### src/rtl/oifs_tx_arbiter.sv
// oifs_tx_arbiter: shares the OIFS tx link between N_CH word sources, round-robin, in bursts of up to BURST words.
// Build option: define OIFS_TX_ARB_PRIO_EN to give requester 0 strict priority at every arbitration.
module oifs_tx_arbiter #(
  parameter int  N_CH   = 2,
  parameter int  DATA_W = 8,
  parameter int  BURST  = 4,
  localparam int CH_W   = (N_CH > 1) ? $clog2(N_CH) : 1
) (
  input  logic                     i_clk,
  input  logic                     i_arst,
  input  logic [N_CH-1:0]          i_valid,
  input  logic [N_CH*DATA_W-1:0]   i_data,
  output logic [N_CH-1:0]          o_ready,
  output logic                     o_valid,
  output logic [DATA_W-1:0]        o_data,
  output logic [CH_W-1:0]          o_channel,
  input  logic                     i_ready
);

  // Handshake: a word moves when valid and ready are both high at a rising i_clk edge;
  // a source keeps valid/data steady until accepted, and o_valid/o_data/o_channel hold until i_ready.

  localparam int              CNT_W    = $clog2(BURST + 1);
  localparam logic [CNT_W-1:0] LAST_CNT = CNT_W'(BURST - 1);
  localparam logic [CH_W-1:0]  LAST_CH  = CH_W'(N_CH - 1);

  typedef enum logic {
    IDLE  = 1'b0,
    GRANT = 1'b1
  } state_t;

  state_t            state_q, state_d;
  logic [CH_W-1:0]   grant_q, grant_d;
  logic [CH_W-1:0]   last_grant_q, last_grant_d;
  logic [CNT_W-1:0]  burst_cnt_q, burst_cnt_d;
  logic              out_valid_q, out_valid_d;
  logic [DATA_W-1:0] out_data_q, out_data_d;
  logic [CH_W-1:0]   out_channel_q, out_channel_d;

  logic              hi_found, lo_found;
  logic [CH_W-1:0]   hi_sel, lo_sel, rr_sel, arb_sel;
  logic              g_valid;
  logic [DATA_W-1:0] g_data;
  logic              in_grant, ready_g, accept;

  // Cyclic search from last_grant+1: prefer the lowest index above last_grant, else wrap.
  always_comb begin
    hi_found = 1'b0;
    lo_found = 1'b0;
    hi_sel   = '0;
    lo_sel   = '0;
    for (int k = 0; k < N_CH; k++) begin
      if (i_valid[k]) begin
        if (k > int'(last_grant_q)) begin
          if (!hi_found) begin
            hi_found = 1'b1;
            hi_sel   = CH_W'(k);
          end
        end else if (!lo_found) begin
          lo_found = 1'b1;
          lo_sel   = CH_W'(k);
        end
      end
    end
    rr_sel = hi_found ? hi_sel : lo_sel;
  end

`ifdef OIFS_TX_ARB_PRIO_EN
  // With requester 0 idle the round-robin search naturally skips it.
  assign arb_sel = i_valid[0] ? '0 : rr_sel;
`else
  assign arb_sel = rr_sel;
`endif

  always_comb begin
    g_valid = 1'b0;
    g_data  = '0;
    for (int k = 0; k < N_CH; k++) begin
      if (grant_q == CH_W'(k)) begin
        g_valid = i_valid[k];
        g_data  = i_data[k*DATA_W +: DATA_W];
      end
    end
  end

  assign in_grant = (state_q == GRANT);
  assign ready_g  = ~out_valid_q | i_ready;
  assign accept   = in_grant & g_valid & ready_g;

  always_comb begin
    o_ready = '0;
    for (int k = 0; k < N_CH; k++) begin
      o_ready[k] = in_grant & (grant_q == CH_W'(k)) & ready_g;
    end
  end

  always_comb begin
    state_d       = state_q;
    grant_d       = grant_q;
    last_grant_d  = last_grant_q;
    burst_cnt_d   = burst_cnt_q;
    out_valid_d   = out_valid_q;
    out_data_d    = out_data_q;
    out_channel_d = out_channel_q;

    case (state_q)
      IDLE: begin
        if (|i_valid) begin
          grant_d     = arb_sel;
          burst_cnt_d = '0;
          state_d     = GRANT;
        end
      end
      GRANT: begin
        if (!g_valid) begin
          last_grant_d = grant_q;
          state_d      = IDLE;
        end else if (accept) begin
          burst_cnt_d = burst_cnt_q + CNT_W'(1);
          if (burst_cnt_q == LAST_CNT) begin
            last_grant_d = grant_q;
            state_d      = IDLE;
          end
        end
      end
      default: state_d = IDLE;
    endcase

    if (accept) begin
      out_valid_d   = 1'b1;
      out_data_d    = g_data;
      out_channel_d = grant_q;
    end else if (out_valid_q && i_ready) begin
      out_valid_d = 1'b0;
    end
  end

  always_ff @(posedge i_clk or posedge i_arst) begin
    if (i_arst) begin
      state_q       <= IDLE;
      grant_q       <= '0;
      last_grant_q  <= LAST_CH;
      burst_cnt_q   <= '0;
      out_valid_q   <= 1'b0;
      out_data_q    <= '0;
      out_channel_q <= '0;
    end else begin
      state_q       <= state_d;
      grant_q       <= grant_d;
      last_grant_q  <= last_grant_d;
      burst_cnt_q   <= burst_cnt_d;
      out_valid_q   <= out_valid_d;
      out_data_q    <= out_data_d;
      out_channel_q <= out_channel_d;
    end
  end

  assign o_valid   = out_valid_q;
  assign o_data    = out_data_q;
  assign o_channel = out_channel_q;

endmodule

### config.mk
export PLATFORM = ihp-sg13g2
export DESIGN_NAME = oifs_tx_arbiter
export DESIGN_NICKNAME = d
export VERILOG_FILES = /design/src/rtl/oifs_tx_arbiter.sv
export SDC_FILE = /design/constraint.sdc
export NUM_CORES = 1
export LEC_CHECK = 0
export BUFFER_PORTS_ARGS = -buffer_cell sg13g2_buf_2
export CORE_AREA = 17 17 80 83
export CTS_CLUSTER_DIAMETER = 200
export CTS_CLUSTER_SIZE = 8
export DETAILED_ROUTE_END_ITERATION = 10
export DIE_AREA = 0 0 97 100
export GPL_ROUTABILITY_DRIVEN = 0
export PLACE_DENSITY = 0.63
export SYNTH_ARGS = -nofsm -noshare
export SYNTH_HDL_FRONTEND = slang
export SYNTH_SLANG_ARGS = --single-unit
### constraint.sdc
create_clock -name i_clk -period 1.2 [get_ports i_clk]
set_input_delay 0.18 -clock i_clk [delete_from_list [all_inputs] [get_ports i_clk]]
set_output_delay 0.18 -clock i_clk [all_outputs]
set_load 0.005 [all_outputs]
After elaboration in Yosys (flattened, before gate mapping)
Index checks and enable logic that the tools add are counted.
{ "totals": {"out_inout_bits": 12, "reg_bits": 16, "input_bits": 21, "elab_cells": 54} }
{ "classes": {"reduce_logical": 6, "muxes": 23, "n_eq_ne": 6, "bitwise_logic": 10, "order_cmp": 1, "add_sub_neg": 1} }
{ "op_table": {"columns": ["cell", "count"], "rows": [
  ["1-bit 2-to-1 mux", 17],
  ["3-bit 2-to-1 mux", 3],
  ["8-bit 2-to-1 mux", 1],
  ["2-bit by 1-bit inequality test with 1-bit output, second input constant", 4],
  ["1-bit bitwise AND", 6],
  ["3-bit case mux with 2 select lines", 1],
  ["3-bit AND reduction", 2],
  ["3-bit by 1-bit adder with 3-bit output, second input constant", 1],
  ["3-bit by 2-bit equality test with 1-bit output, second input constant", 1],
  ["1-bit inverter", 3],
  ["2-bit inequality test, second input constant", 1],
  ["1-bit case mux with 2 select lines", 1],
  ["2-bit AND reduction", 1],
  ["2-bit nonzero test", 1],
  ["2-bit OR reduction", 1],
  ["1-bit > comparator, first input constant", 1],
  ["1-bit logical AND", 1],
  ["1-bit bitwise OR", 1]
]} }

Longest topological paths before layout
Gate-level depths: netlist (run 1).
{ "depth": {"word_depth": 6, "ltp_mapped": 5, "depth_no_buf": 3} }

Worst setup path after synthesis (run 1)
No wires, ideal clock.
{ "synth_path": {"kind": "register -> register", "start": "register grant_q", "end": "register burst_cnt_q[0]", "arrival_time_ps": 757, "t_required_ps": 1078, "setup_time_ps": 122, "path_buffers": 1, "path_slack_ps": 321, "synth_period_minus_slack_ps": 879, "path_stages_with_launch": 5, "cell_sequence": "dfrbpq_1 > mux2_2 > nand3_1 > buf_4 > mux2_1"} }
{ "synth_between": {"elab_chain_len": 5, "elab_cells_between_ends": 6, "classes_between": "eq/ne: 2; mux: 1; bitwise: 2; reduce/logical: 1"} }
{ "synth_rtl": {"columns": ["element", "line_no", "text"], "rows": [
  ["start, declared", "33", "logic [CH_W-1:0] grant_q, grant_d;"],
  ["start signal, assigned", "149", "grant_q <= grant_d;"],
  ["1-bit 2-to-1 mux (*)", "79", "if (grant_q == CH_W'(k)) begin"],
  ["1-bit bitwise AND (2 in a row)", "88", "assign accept = in_grant & g_valid & ready_g;"],
  ["2-bit by 1-bit inequality test with 1-bit output (no line)", null, null],
  ["3-bit AND reduction (no line) (*)", null, null],
  ["end signal, assigned", "151", "burst_cnt_q <= burst_cnt_d;"],
  ["end, declared", "35", "logic [CNT_W-1:0] burst_cnt_q, burst_cnt_d;"]
]} }
Every way passes the cells marked *; elsewhere a longest branch is shown, timed or not.
A chain may end at the register's enable or synchronous reset.

Worst setup path in the final report (run 1)
{ "layout_path": {"start": "register grant_q", "end": "register out_data_q[3] (netlist: o_data[3])"} }
{ "layout_between": {"elab_chain_len": 3, "elab_cells_between_ends": 4, "classes_between": "mux: 2; bitwise: 2"} }
{ "layout_rtl": {"columns": ["element", "line_no", "text"], "rows": [
  ["1-bit 2-to-1 mux", "79", null],
  ["1-bit bitwise AND (2 in a row)", "88", null],
  ["end signal, assigned", "153", "out_data_q <= out_data_d;"],
  ["end, declared", "37", "logic [DATA_W-1:0] out_data_q, out_data_d;"]
]} }
Parallel ways exist; a longest one is shown, timed or not.

==> summary.md, run 1 <==
| Metric | Value |
|---|---|
| CP Capture Type | `register` |
| Crit start category | `register` |
| Synthesized area per cell | `19.7 sq um` |
| Largest net degree at the start of global routing | `9` |
| Max Fclk | `986 MHz` |
| Clock Latency Late Sink | `0.19 ns` |
| Worst path arrival time | `1.09 ns` |
| Worst Min Path Start | `i_valid[1]` |
| Synth Net Count | `98` |
| First-pass GRT wire length | `4850 microns` |
| CTS buffer count | `5` |
| Status | `complete, no violations` |
| Iter 0 DRT Violations | `59` |
| Post-CTS setup buffers | `0` |
| Die area | `9700 sq um` |
| Sequential cell fraction of total power | `55.8%` |
| Tapcell Cnt | `0` |
| Max IR drop VDD | `4.44 mV` |
| Hold Crit Depth | `3` |
| Hold Vio Cnt, Final | `0` |
| Minimum clock period | `roughly 1.0 ns` |
| Placeable Area | `approximately 3800 sq um` |
| Fin area | `1880 sq um` |
| Crit path kind | `register to register` |
| #FFs+latches synth | `16` |
| # port buffers | `32` |
| Post-synthesis mux area share | `24.0%` |
| Area of the multi-input gates | `657 sq um` |
| Combinational power share | `between 30% and 40%` |
| RR Startpoint | `grant_q$_DFFE_PP0P_` |
| Syn Std Cell Area | `1520 sq um` |
| Filler cell count in the final layout | `230` |
| Rows | `16` |
| Layout Nets | `approximately 140` |
| Total negative setup slack | `0 ns` |
| CTS max path bufs | `2` |
| Worst Path Required | `1.28 ns` |
| Register area share after synthesis | `between 50% and 60%` |
| Synthesis Warnings | `1` |
| Netlist cell types | `19` |
| Worst slew pin tran | `roughly 0.25 ns` |
| Max-fanout violation count | `0` |
| # IOs | `33` |
| Via count | `672` |
| Reg clk slew, reported paths | `0.05 ns` |
| Psw | `between 500 and 600 uW` |
| RSZ-0062 raised after global routing | `no` |
| Post-DP HPWL | `2460 microns` |
| Routed WL per cell | `25.5 microns` |
| Max cap viols | `0` |
| Area leader, netlist | `dfrbpq_1` |
| Die width | `97 microns` |
| Remaining DRCs | `0` |
| Slew margin rel. | `between 80% and 90%` |
| Power share of the clock group | `10.2%` |
| Compound-gate portion of the synthesized area | `6.09%` |
| Vias in the first global route | `~750` |
| Setup ws final | `0.186 ns` |
| Sw Ratio | `around 25%` |
| Initial antenna violation count | `0` |
| Mapped Cells | `77` |
| Place WS | `0.191 ns` |
| Drt total wl | `3030 microns` |
| H-tree levels | `2` |
| Area grow syn2layout | `23.5%` |
| Final hold slack | `~0.21 ns` |
| Most frequent cells in the layout | `37 x buf_2, 19 x mux2_1, 16 x dfrbpq_1` |
| Via/cell ratio | `between 5 and 6` |
| CTS tree | `built` |
| Hold buffers post-CTS | `0` |
| FF-to-FF path depth | `4` |
| Die H | `100 microns` |
| Internal power | `roughly 1600 uW` |
| Pwr dens | `around 1100 nW/um^2` |
| Grt ovf | `0` |
| Largest family of logic cells by synthesized area | `multiplexers` |
| Resized cells post-CTS | `0` |
| Endpoints failing setup | `0` |
| Register Area | `784 sq um` |
| Initial core utilization | `40.3%` |
| Share of post-route cells with drive strength above 1 | `31.9%` |
| Final cycle utilization of the critical path | `approximately 84%` |
| GRT Util Overall | `4.86%` |
| Crit path from | `grant_q$_DFFE_PP0P_` |
| Clk_skew | `around 0.0035 ns` |
| Xor/xnor share of the synthesized area | `0.955%` |
| Worst-path maximum fanout | `7` |
| HP Class | `input pin to register` |
| CTS Sinks | `16` |
| Final Slew Violations | `0` |
| Instance area after placement | `around 1800 sq um` |
| Top-area cell type share of the netlist area | `51.6%` |
| DRT Pass-1 Iters | `4` |
| Clock root buffer | `buf_2` |
| Antenna Cells | `0` |
| Top area cells in the synthesized netlist | `dfrbpq_1 52%, mux2_1 23%, a21oi_1 3.6%, and2_1 3.0%, inv_1 2.9%` |
| Detail Route Antenna Nets | `0` |
| Fraction of the mapped netlist area in simple logic gates | `approximately an eighth` |
| P_leak | `0.127 uW` |
| Commonest non-fill, non-tap cell in the layout | `buf_2` |
## cell families after synthesis
| family | after synthesis |
|---|---|
| multiplexers | 20 |
| AO/OA/AOI/OAI | 9 |
| XOR/XNOR | 1 |
| buffers and inverters | 11 |
| flip-flops | 16 |
| AND/OR/NAND/NOR | 20 |
## critical path: stages (launching register included)
cell and delay, ns:
dfrbpq_1 0.25, mux2_2 0.22, nand3_1 0.06, buf_1 0.17, mux2_1 0.20
## path summary, 6_finish.rpt
kind                                             to  slack [ns]
min                             grant_q$_DFFE_PP0P_        0.21
max                           o_data[3]$_DFFE_PP0P_        0.19
min in group asynchronous  last_grant_q$_DFFE_PP1P_        0.32
max reg2reg                   o_data[3]$_DFFE_PP0P_        0.19
min reg2reg                   o_channel$_DFFE_PP0P_        0.32
max in group asynchronous     o_data[0]$_DFFE_PP0P_        0.64
## layout make-up
type,instances,area share (%)
multi-input cells,50,35.0
repair buffers,40,18.6
flip-flops and latches,16,41.7
clock buffers,5,2.42
inverters,8,2.32
## metal layers
metal	routed length (microns)	GRT usage, %	vias up
Metal3	1350	7.67	9
Metal4	48	0	0
Metal5	0	0	-
Metal2	1640	12.5	299
Metal1	-	-	364
## state kept, by name, summed over array words and instances, names as in the netlist
name          cells
in_grant          1
o_channel         1
last_grant_q      1
o_valid           1
grant_q           1
o_data            8
burst_cnt_q       3
## per-stage QoR
stage	utilization (%)	std cells	total power [uW]
final	49.8	119	2060
after floorplan	-	77	1600
after CTS	49.8	119	2080
after global placement	48.6	114	1860
after detailed placement	48.6	114	1870
after global routing	49.8	119	2180
## power groups by stage
stage	Combinational, uW	Clock (uW)	Sequential (uW)
2_1_floorplan	459	0	1150
3_3_place_gp	698	0	1160
3_5_place_dp	710	0	1160
4_1_cts	711	212	1150
5_1_grt	774	232	1180
6_report	700	211	1150
## cells in the mapped netlist (all sizes together)
master  number
inv          8
o21ai        1
a21oi        6
nand3        2
buf          3
nor2b        2
nand4        3
and2         5
dfrbpq      16
nand2b       2
nor2         3
and4         1
a221oi       2
mux2        20
or2          1
nand2        1
xnor2        1
(Power assumes the default switching activity.)
==> inputs of run 2 (changes only) <==
ABC_AREA = 1   (was unset)
PLACE_DENSITY = 0.65   (was 0.63)
clock period = 0.85 ns   (was 1.2 ns; I/O delays follow)
==> summary.md, run 2 <==
| Metric | Value |
|---|---|
| Status | `complete, no violations` |
| Final cycle utilization of the critical path | `95.1%` |
| Reg-to-reg slack, setup | `0.04 ns` |
| Minimum clock period | `0.808 ns` |
| CTS tree | `built` |
| GRT Util Overall | `4.67%` |
| Endpoints failing setup | `0` |
| FF-to-FF path depth | `7` |
| # port buffers | `32` |
| Iter 0 DRT Violations | `34` |
| CTS buffer count | `5` |
| Dpl cells | `roughly 140` |
| Worst path arrival time | `0.68 ns` |
| Worst-path maximum fanout | `3` |
| Synthesis Warnings | `1` |
| Worst Min Path Start | `i_ready` |
| Crit start category | `register` |
| #FFs+latches synth | `16` |
| Slew margin rel. | `88.5%` |
| Die width | `about 97 microns` |
| Max-fanout violation count | `0` |
| Crit path kind | `register to primary output` |
| Antenna Cells | `0` |
| Drt total wl | `between 3000 and 4000 microns` |
| Family with the most delay on the worst path | `flip-flops` |
| Detail Route Antenna Nets | `0` |
| Pwr dens | `1590 nW/um^2` |
| Final hold slack | `0.101 ns` |
| Initial core utilization | `roughly 40%` |
| Post-DP HPWL | `2430 microns` |
| Syn Std Cell Area | `1510 sq um` |
| Reg clk slew, reported paths | `0.04 ns` |
| Max Fclk | `1240 MHz` |
| Hold Vio Cnt, Final | `0` |
| Initial antenna violation count | `0` |
| Area leader, netlist | `dfrbpq_1` |
| Commonest non-fill, non-tap cell in the layout | `buf_2` |
| Crit path largest cell delay | `approximately 0.2 ns` |
| Layout Nets | `171` |
| CP Capture Type | `primary output` |
| Register Area | `a little under 800 sq um` |
| Register area share after synthesis | `a little over half` |
| Vias in the first global route | `781` |
| Worst slew pin tran | `roughly 0.29 ns` |
| Hold Crit Depth | `2` |
| CTS Sinks | `16` |
| Rows | `16` |
| WP buf/inv | `3` |
| Final Slew Violations | `0` |
| Area of the multi-input gates | `roughly 600 sq um` |
| First-pass GRT wire length | `4600 microns` |
| RSZ-0062 raised after global routing | `yes` |
| HP Class | `input pin to register` |
| Total Power | `3160 uW` |
| Die area | `9700 sq um` |
| Max cap viols | `0` |
| Netlist cell types | `16` |
| Hold EP | `o_valid$_DFFE_PP0P_` |
| Filler cell count in the final layout | `~220` |
| Hold buffers post-CTS | `0` |
| Routed WL per cell | `20.6 microns` |
| Synthesized area per cell | `15.5 sq um` |
| # IOs | `33` |
| Via count | `roughly 740` |
| Crit path from | `in_grant$_DFF_PP0_` |
| Ys flop type | `dfrbpq_1` |
| Grt ovf | `0` |
| Die H | `approximately 100 microns` |
| Area grow syn2layout | `32.3%` |
| H-tree levels | `2` |
| Synth Net Count | `118` |
| Largest net degree at the start of global routing | `9` |
| Reg2Reg Capture Point | `burst_cnt_q[0]$_DFFE_PP0P_` |
| P_leak | `0.124 uW` |
| Placeable Area | `3770 sq um` |
| Max IR drop VDD | `15.9 mV` |
| DRT Pass-1 Iters | `4` |
| Worst Path Required | `0.72 ns` |
| Top-area cell type share of the netlist area | `52.0%` |
| Top-count cell post-synth | `nand2_1` |
| Critical path cell sequence | `inv_4, a21oi_2, inv_2, nor2_2, buf_2` |
| Via/cell ratio | `5.03` |
| Clk_skew | `0.0138 ns` |
| Non-Filler Instances | `roughly 150` |
| Most frequent cells in the layout | `40 x buf_2, 21 x o21ai_1, 21 x nand2_1` |
| Top area cells in the synthesized netlist | `dfrbpq_1 52%, o21ai_1 13%, nand2_1 11%, nand2b_1 4.8%, buf_8 3.1%` |
| RR Startpoint | `in_grant$_DFF_PP0_` |
| Clock root buffer | `buf_2` |
| Total negative setup slack | `0 ns` |
| CTS max path bufs | `2` |
| Mapped Cells | `97` |
| Remaining DRCs | `0` |
| Clock Latency Late Sink | `between 0.15 and 0.2 ns` |
| Synth top cells by count | `23 x nand2_1, 21 x o21ai_1, 16 x dfrbpq_1, 8 x nand2b_1, 6 x inv_1` |
| CP max-delay cell | `dfrbpq_2` |
| Final Core Density | `between 50 and 60%` |
| Share of post-route cells with drive strength above 1 | `38.5%` |
| Tapcell Cnt | `0` |
| Largest register FFs | `8` |
-- run 2: logic make-up (layout without fill, tap and decap cells) --
| kind of cell | Yosys count | in the layout | synth area share (%) |
|---|---|---|---|
| and+or+nand+nor | 45 | 45 | 24.1 |
| AOI/OAI and AO/OA | 22 | 22 | 13.6 |
| DFF | 16 | 16 | 52.0 |
| buffers and inverters | 12 | 63 | 8.31 |
| xor gates and xnor gates | 2 | 2 | 1.93 |
-- run 2: power by group --
group	switching, uW	total (uW)	internal (uW)
Combinational	595	1220	620
Clock	171	288	117
Sequential	141	1660	1510
Total	907	3160	2250
-- run 2: worst max-delay path by stage --
stage | slack [ns] | depth (start not counted) | to
CTS | 0.006 | 5 | o_ready[0]
finish | 0.04 | 5 | o_ready[0]
global placement | 0.05 | 5 | o_data[5]$_DFFE_PP0P_
floorplan | 0.10 | 5 | o_data[0]$_DFFE_PP0P_
detailed placement | 0.02 | 5 | o_data[7]$_DFFE_PP0P_
global route | -0.05 | 5 | o_data[7]$_DFFE_PP0P_
-- run 2: worst register-to-register path, stage delays in order (launching register included) --
cell      delay [ns]
dfrbpq_2        0.20
inv_4           0.03
a21oi_2         0.09
nand2_2         0.16
buf_8           0.12
nand2_2         0.03
nand2_2         0.04
nand2_1         0.03
-- run 2: area by class of cell --
class                           instances  area share (%)
Timing Repair Buffer                   50            24.7
Inverter                                8            2.82
Multi-Input combinational cell         69            30.7
Sequential cell                        16            39.5
Clock buffer                            5            2.28
-- run 2: timing repair --
action	4_1_cts	5_1_grt
pin swaps	0	9
setup buffers	2	6
setup endpoints to repair	2	14
gates resized for setup	2	15
-- run 2: per-stage QoR --
step                      cell area [sq um]  setup slack, ns
final                                  1990           0.0416
after floorplan                        1510            0.103
after global placement                 1810           0.0513
after detailed placement               1810           0.0166
after CTS                              1870          0.00647
after global routing                   1990          -0.0462
-- run 2: per-layer routing --
layer	wire length [microns]	up-vias	global-route usage [%]
Metal5	0	-	0
Metal4	26	0	0
Metal3	1140	8	6.53
Metal2	1880	307	13.2
Metal1	-	429	-
==> inputs of run 3 (changes only) <==
==> constraint.sdc (replaced) <==
create_clock -name i_clk -period 0.85 [get_ports i_clk]
set_input_delay 0.17 -clock i_clk [delete_from_list [all_inputs] [get_ports i_clk]]
set_output_delay 0.17 -clock i_clk [all_outputs]
set_load 0.005 [all_outputs]
==> summary.md, run 3 (synthesis results as in run 2) <==
| Metric | Value |
|---|---|
| Slew margin rel. | `about nine tenths` |
| FF-to-FF path depth | `8` |
| Remaining DRCs | `0` |
| Worst path arrival time | `0.92 ns` |
| WP buf/inv | `3` |
| Crit path kind | `register to register` |
| Max Fclk | `1170 MHz` |
| Via count | `slightly above 700` |
| P_leak | `0.122 uW` |
| Layout Nets | `169` |
| Die width | `97 microns` |
| # IOs | `33` |
| GRT Util Overall | `4.40%` |
| Setup ws final | `-0.00820 ns` |
| First-pass GRT wire length | `4340 microns` |
| Worst Path Required | `~0.91 ns` |
| Initial core utilization | `39.9%` |
| Fin area | `1950 sq um` |
| # port buffers | `32` |
| Detail Route Antenna Nets | `0` |
| Family with the most delay on the worst path | `buffers and inverters` |
| RSZ-0062 raised after global routing | `yes` |
| Largest net degree at the start of global routing | `9` |
| CTS tree | `built` |
| Minimum clock period | `0.858 ns` |
| Share of post-route cells with drive strength above 1 | `40.4%` |
| Pwr dens | `1550 nW/um^2` |
| Critical path cell sequence | `inv_4, a21oi_2, buf_1, nand2_2, buf_2, nand2_2, nand2_1, nand2_1` |
| Via/cell ratio | `4.96` |
| Worst slew pin tran | `0.283 ns` |
| Area of the multi-input gates | `619 sq um` |
| Stages on worst setup path | `8` |
| Worst-path maximum fanout | `7` |
| Filler cell count in the final layout | `237` |
| Commonest non-fill, non-tap cell in the layout | `buf_2` |
| DRT Pass-1 Iters | `4` |
| Die H | `100 microns` |
| Hold Crit Depth | `2` |
| Register Area | `787 sq um` |
| Failing checks | `negative setup slack` |
| Status | `finished, violations left` |
| HP Class | `input pin to register` |
| Final cycle utilization of the critical path | `101%` |
| Post-DP HPWL | `approximately 2300 microns` |
| Placeable Area | `3770 sq um` |
| Instance area after placement | `roughly 1800 sq um` |
| CP Capture Type | `register` |
| Max cap viols | `0` |
| Hold Vio Cnt, Final | `0` |
| Area grow syn2layout | `29.5%` |
| Final Core Density | `51.7%` |
| Final hold slack | `0.143 ns` |
| Rows | `16` |
| CTS buffer count | `5` |
| Die area | `about 9700 sq um` |
| Antenna Cells | `0` |
| Max-fanout violation count | `0` |
| CTS max path bufs | `2` |
| Most frequent cells in the layout | `41 x buf_2, 21 x o21ai_1, 19 x nand2_1` |
| Vias in the first global route | `753` |
| Initial antenna violation count | `0` |
| Largest register FFs | `8` |
| Drt total wl | `2830 microns` |
| Final Slew Violations | `0` |
| Clock Latency Late Sink | `around 0.18 ns` |
| Clock root buffer | `buf_2` |
| Crit start category | `register` |
| Reg clk slew, reported paths | `roughly 0.050 ns` |
| CP max-delay cell | `dfrbpq_2` |
| Max IR drop VDD | `roughly 32 mV` |
| Grt ovf | `0` |
| Iter 0 DRT Violations | `66` |
| Endpoints failing setup | `1` |
| Routed WL per cell | `19.4 microns` |
| CTS Sinks | `16` |
| Crit path largest cell delay | `approximately 0.2 ns` |
| Clk_skew | `0.00557 ns` |
| H-tree levels | `2` |
| Tapcell Cnt | `0` |
## run 3: worst reg2reg max path: cells and delay by family (launching register included)
kind                   cells  stage delay (ns)
AOI/OAI and AO/OA          1             0.08
buffers and inverters      3             0.24
DFF                        1             0.20
and+or+nand+nor            4             0.21
## run 3: final cells by class
class                      count  area share, %
clock buffer                   5           2.33
inverter                       8           3.16
multi-input combinational     69           31.7
timing repair buffer          48           22.4
sequential                    16           40.4
## run 3: what timing repair did
item                       in CTS  in global routing
gates resized for setup         8                  7
pin swaps                       0                  0
setup buffers                   4                  3
hold buffers                    0                  0
setup endpoints to repair      11                 14
## run 3: through the flow
stage / setup TNS, ns / std cells / total power (uW) / worst slack [ns]
3_5_place_dp: -0.0159 / 134 / 2640 / -0.00744
5_1_grt: -0.682 / 146 / 3230 / -0.0773
6_report: -0.00820 / 146 / 3020 / -0.00820
3_3_place_gp: 0 / 134 / 2610 / 0.0211
2_1_floorplan: 0 / 97 / 2310 / 0.103
4_1_cts: -0.0122 / 143 / 2990 / -0.00656
## run 3: final timing paths
check | to | from | slack, ns
max | burst_cnt_q[0]$_DFFE_PP0P_ | in_grant$_DFF_PP0_ | -0.008
min | o_valid$_DFFE_PP0P_ | i_ready | 0.14
max reg2reg | burst_cnt_q[0]$_DFFE_PP0P_ | in_grant$_DFF_PP0_ | -0.008
min reg2reg | o_data[7]$_DFFE_PP0P_ | o_data[7]$_DFFE_PP0P_ | 0.29
max in group asynchronous | o_data[5]$_DFFE_PP0P_ | i_arst | 0.39
min in group asynchronous | in_grant$_DFF_PP0_ | i_arst | 0.32
## run 3: metal layers
metal / routed length (microns) / GRT usage (%)
Metal2: 1730 / 12.3
Metal3: 1080 / 6.27
Metal4: 18 / 0
Metal5: 0 / 0
## run 3: power breakdown
| part | total, uW | switching (uW) | internal [uW] |
|---|---|---|---|
| clock network | 273 | 157 | 116 |
| registers | 1660 | 143 | 1520 |
| logic | 1090 | 574 | 519 |
| total | 3020 | 874 | 2150 |
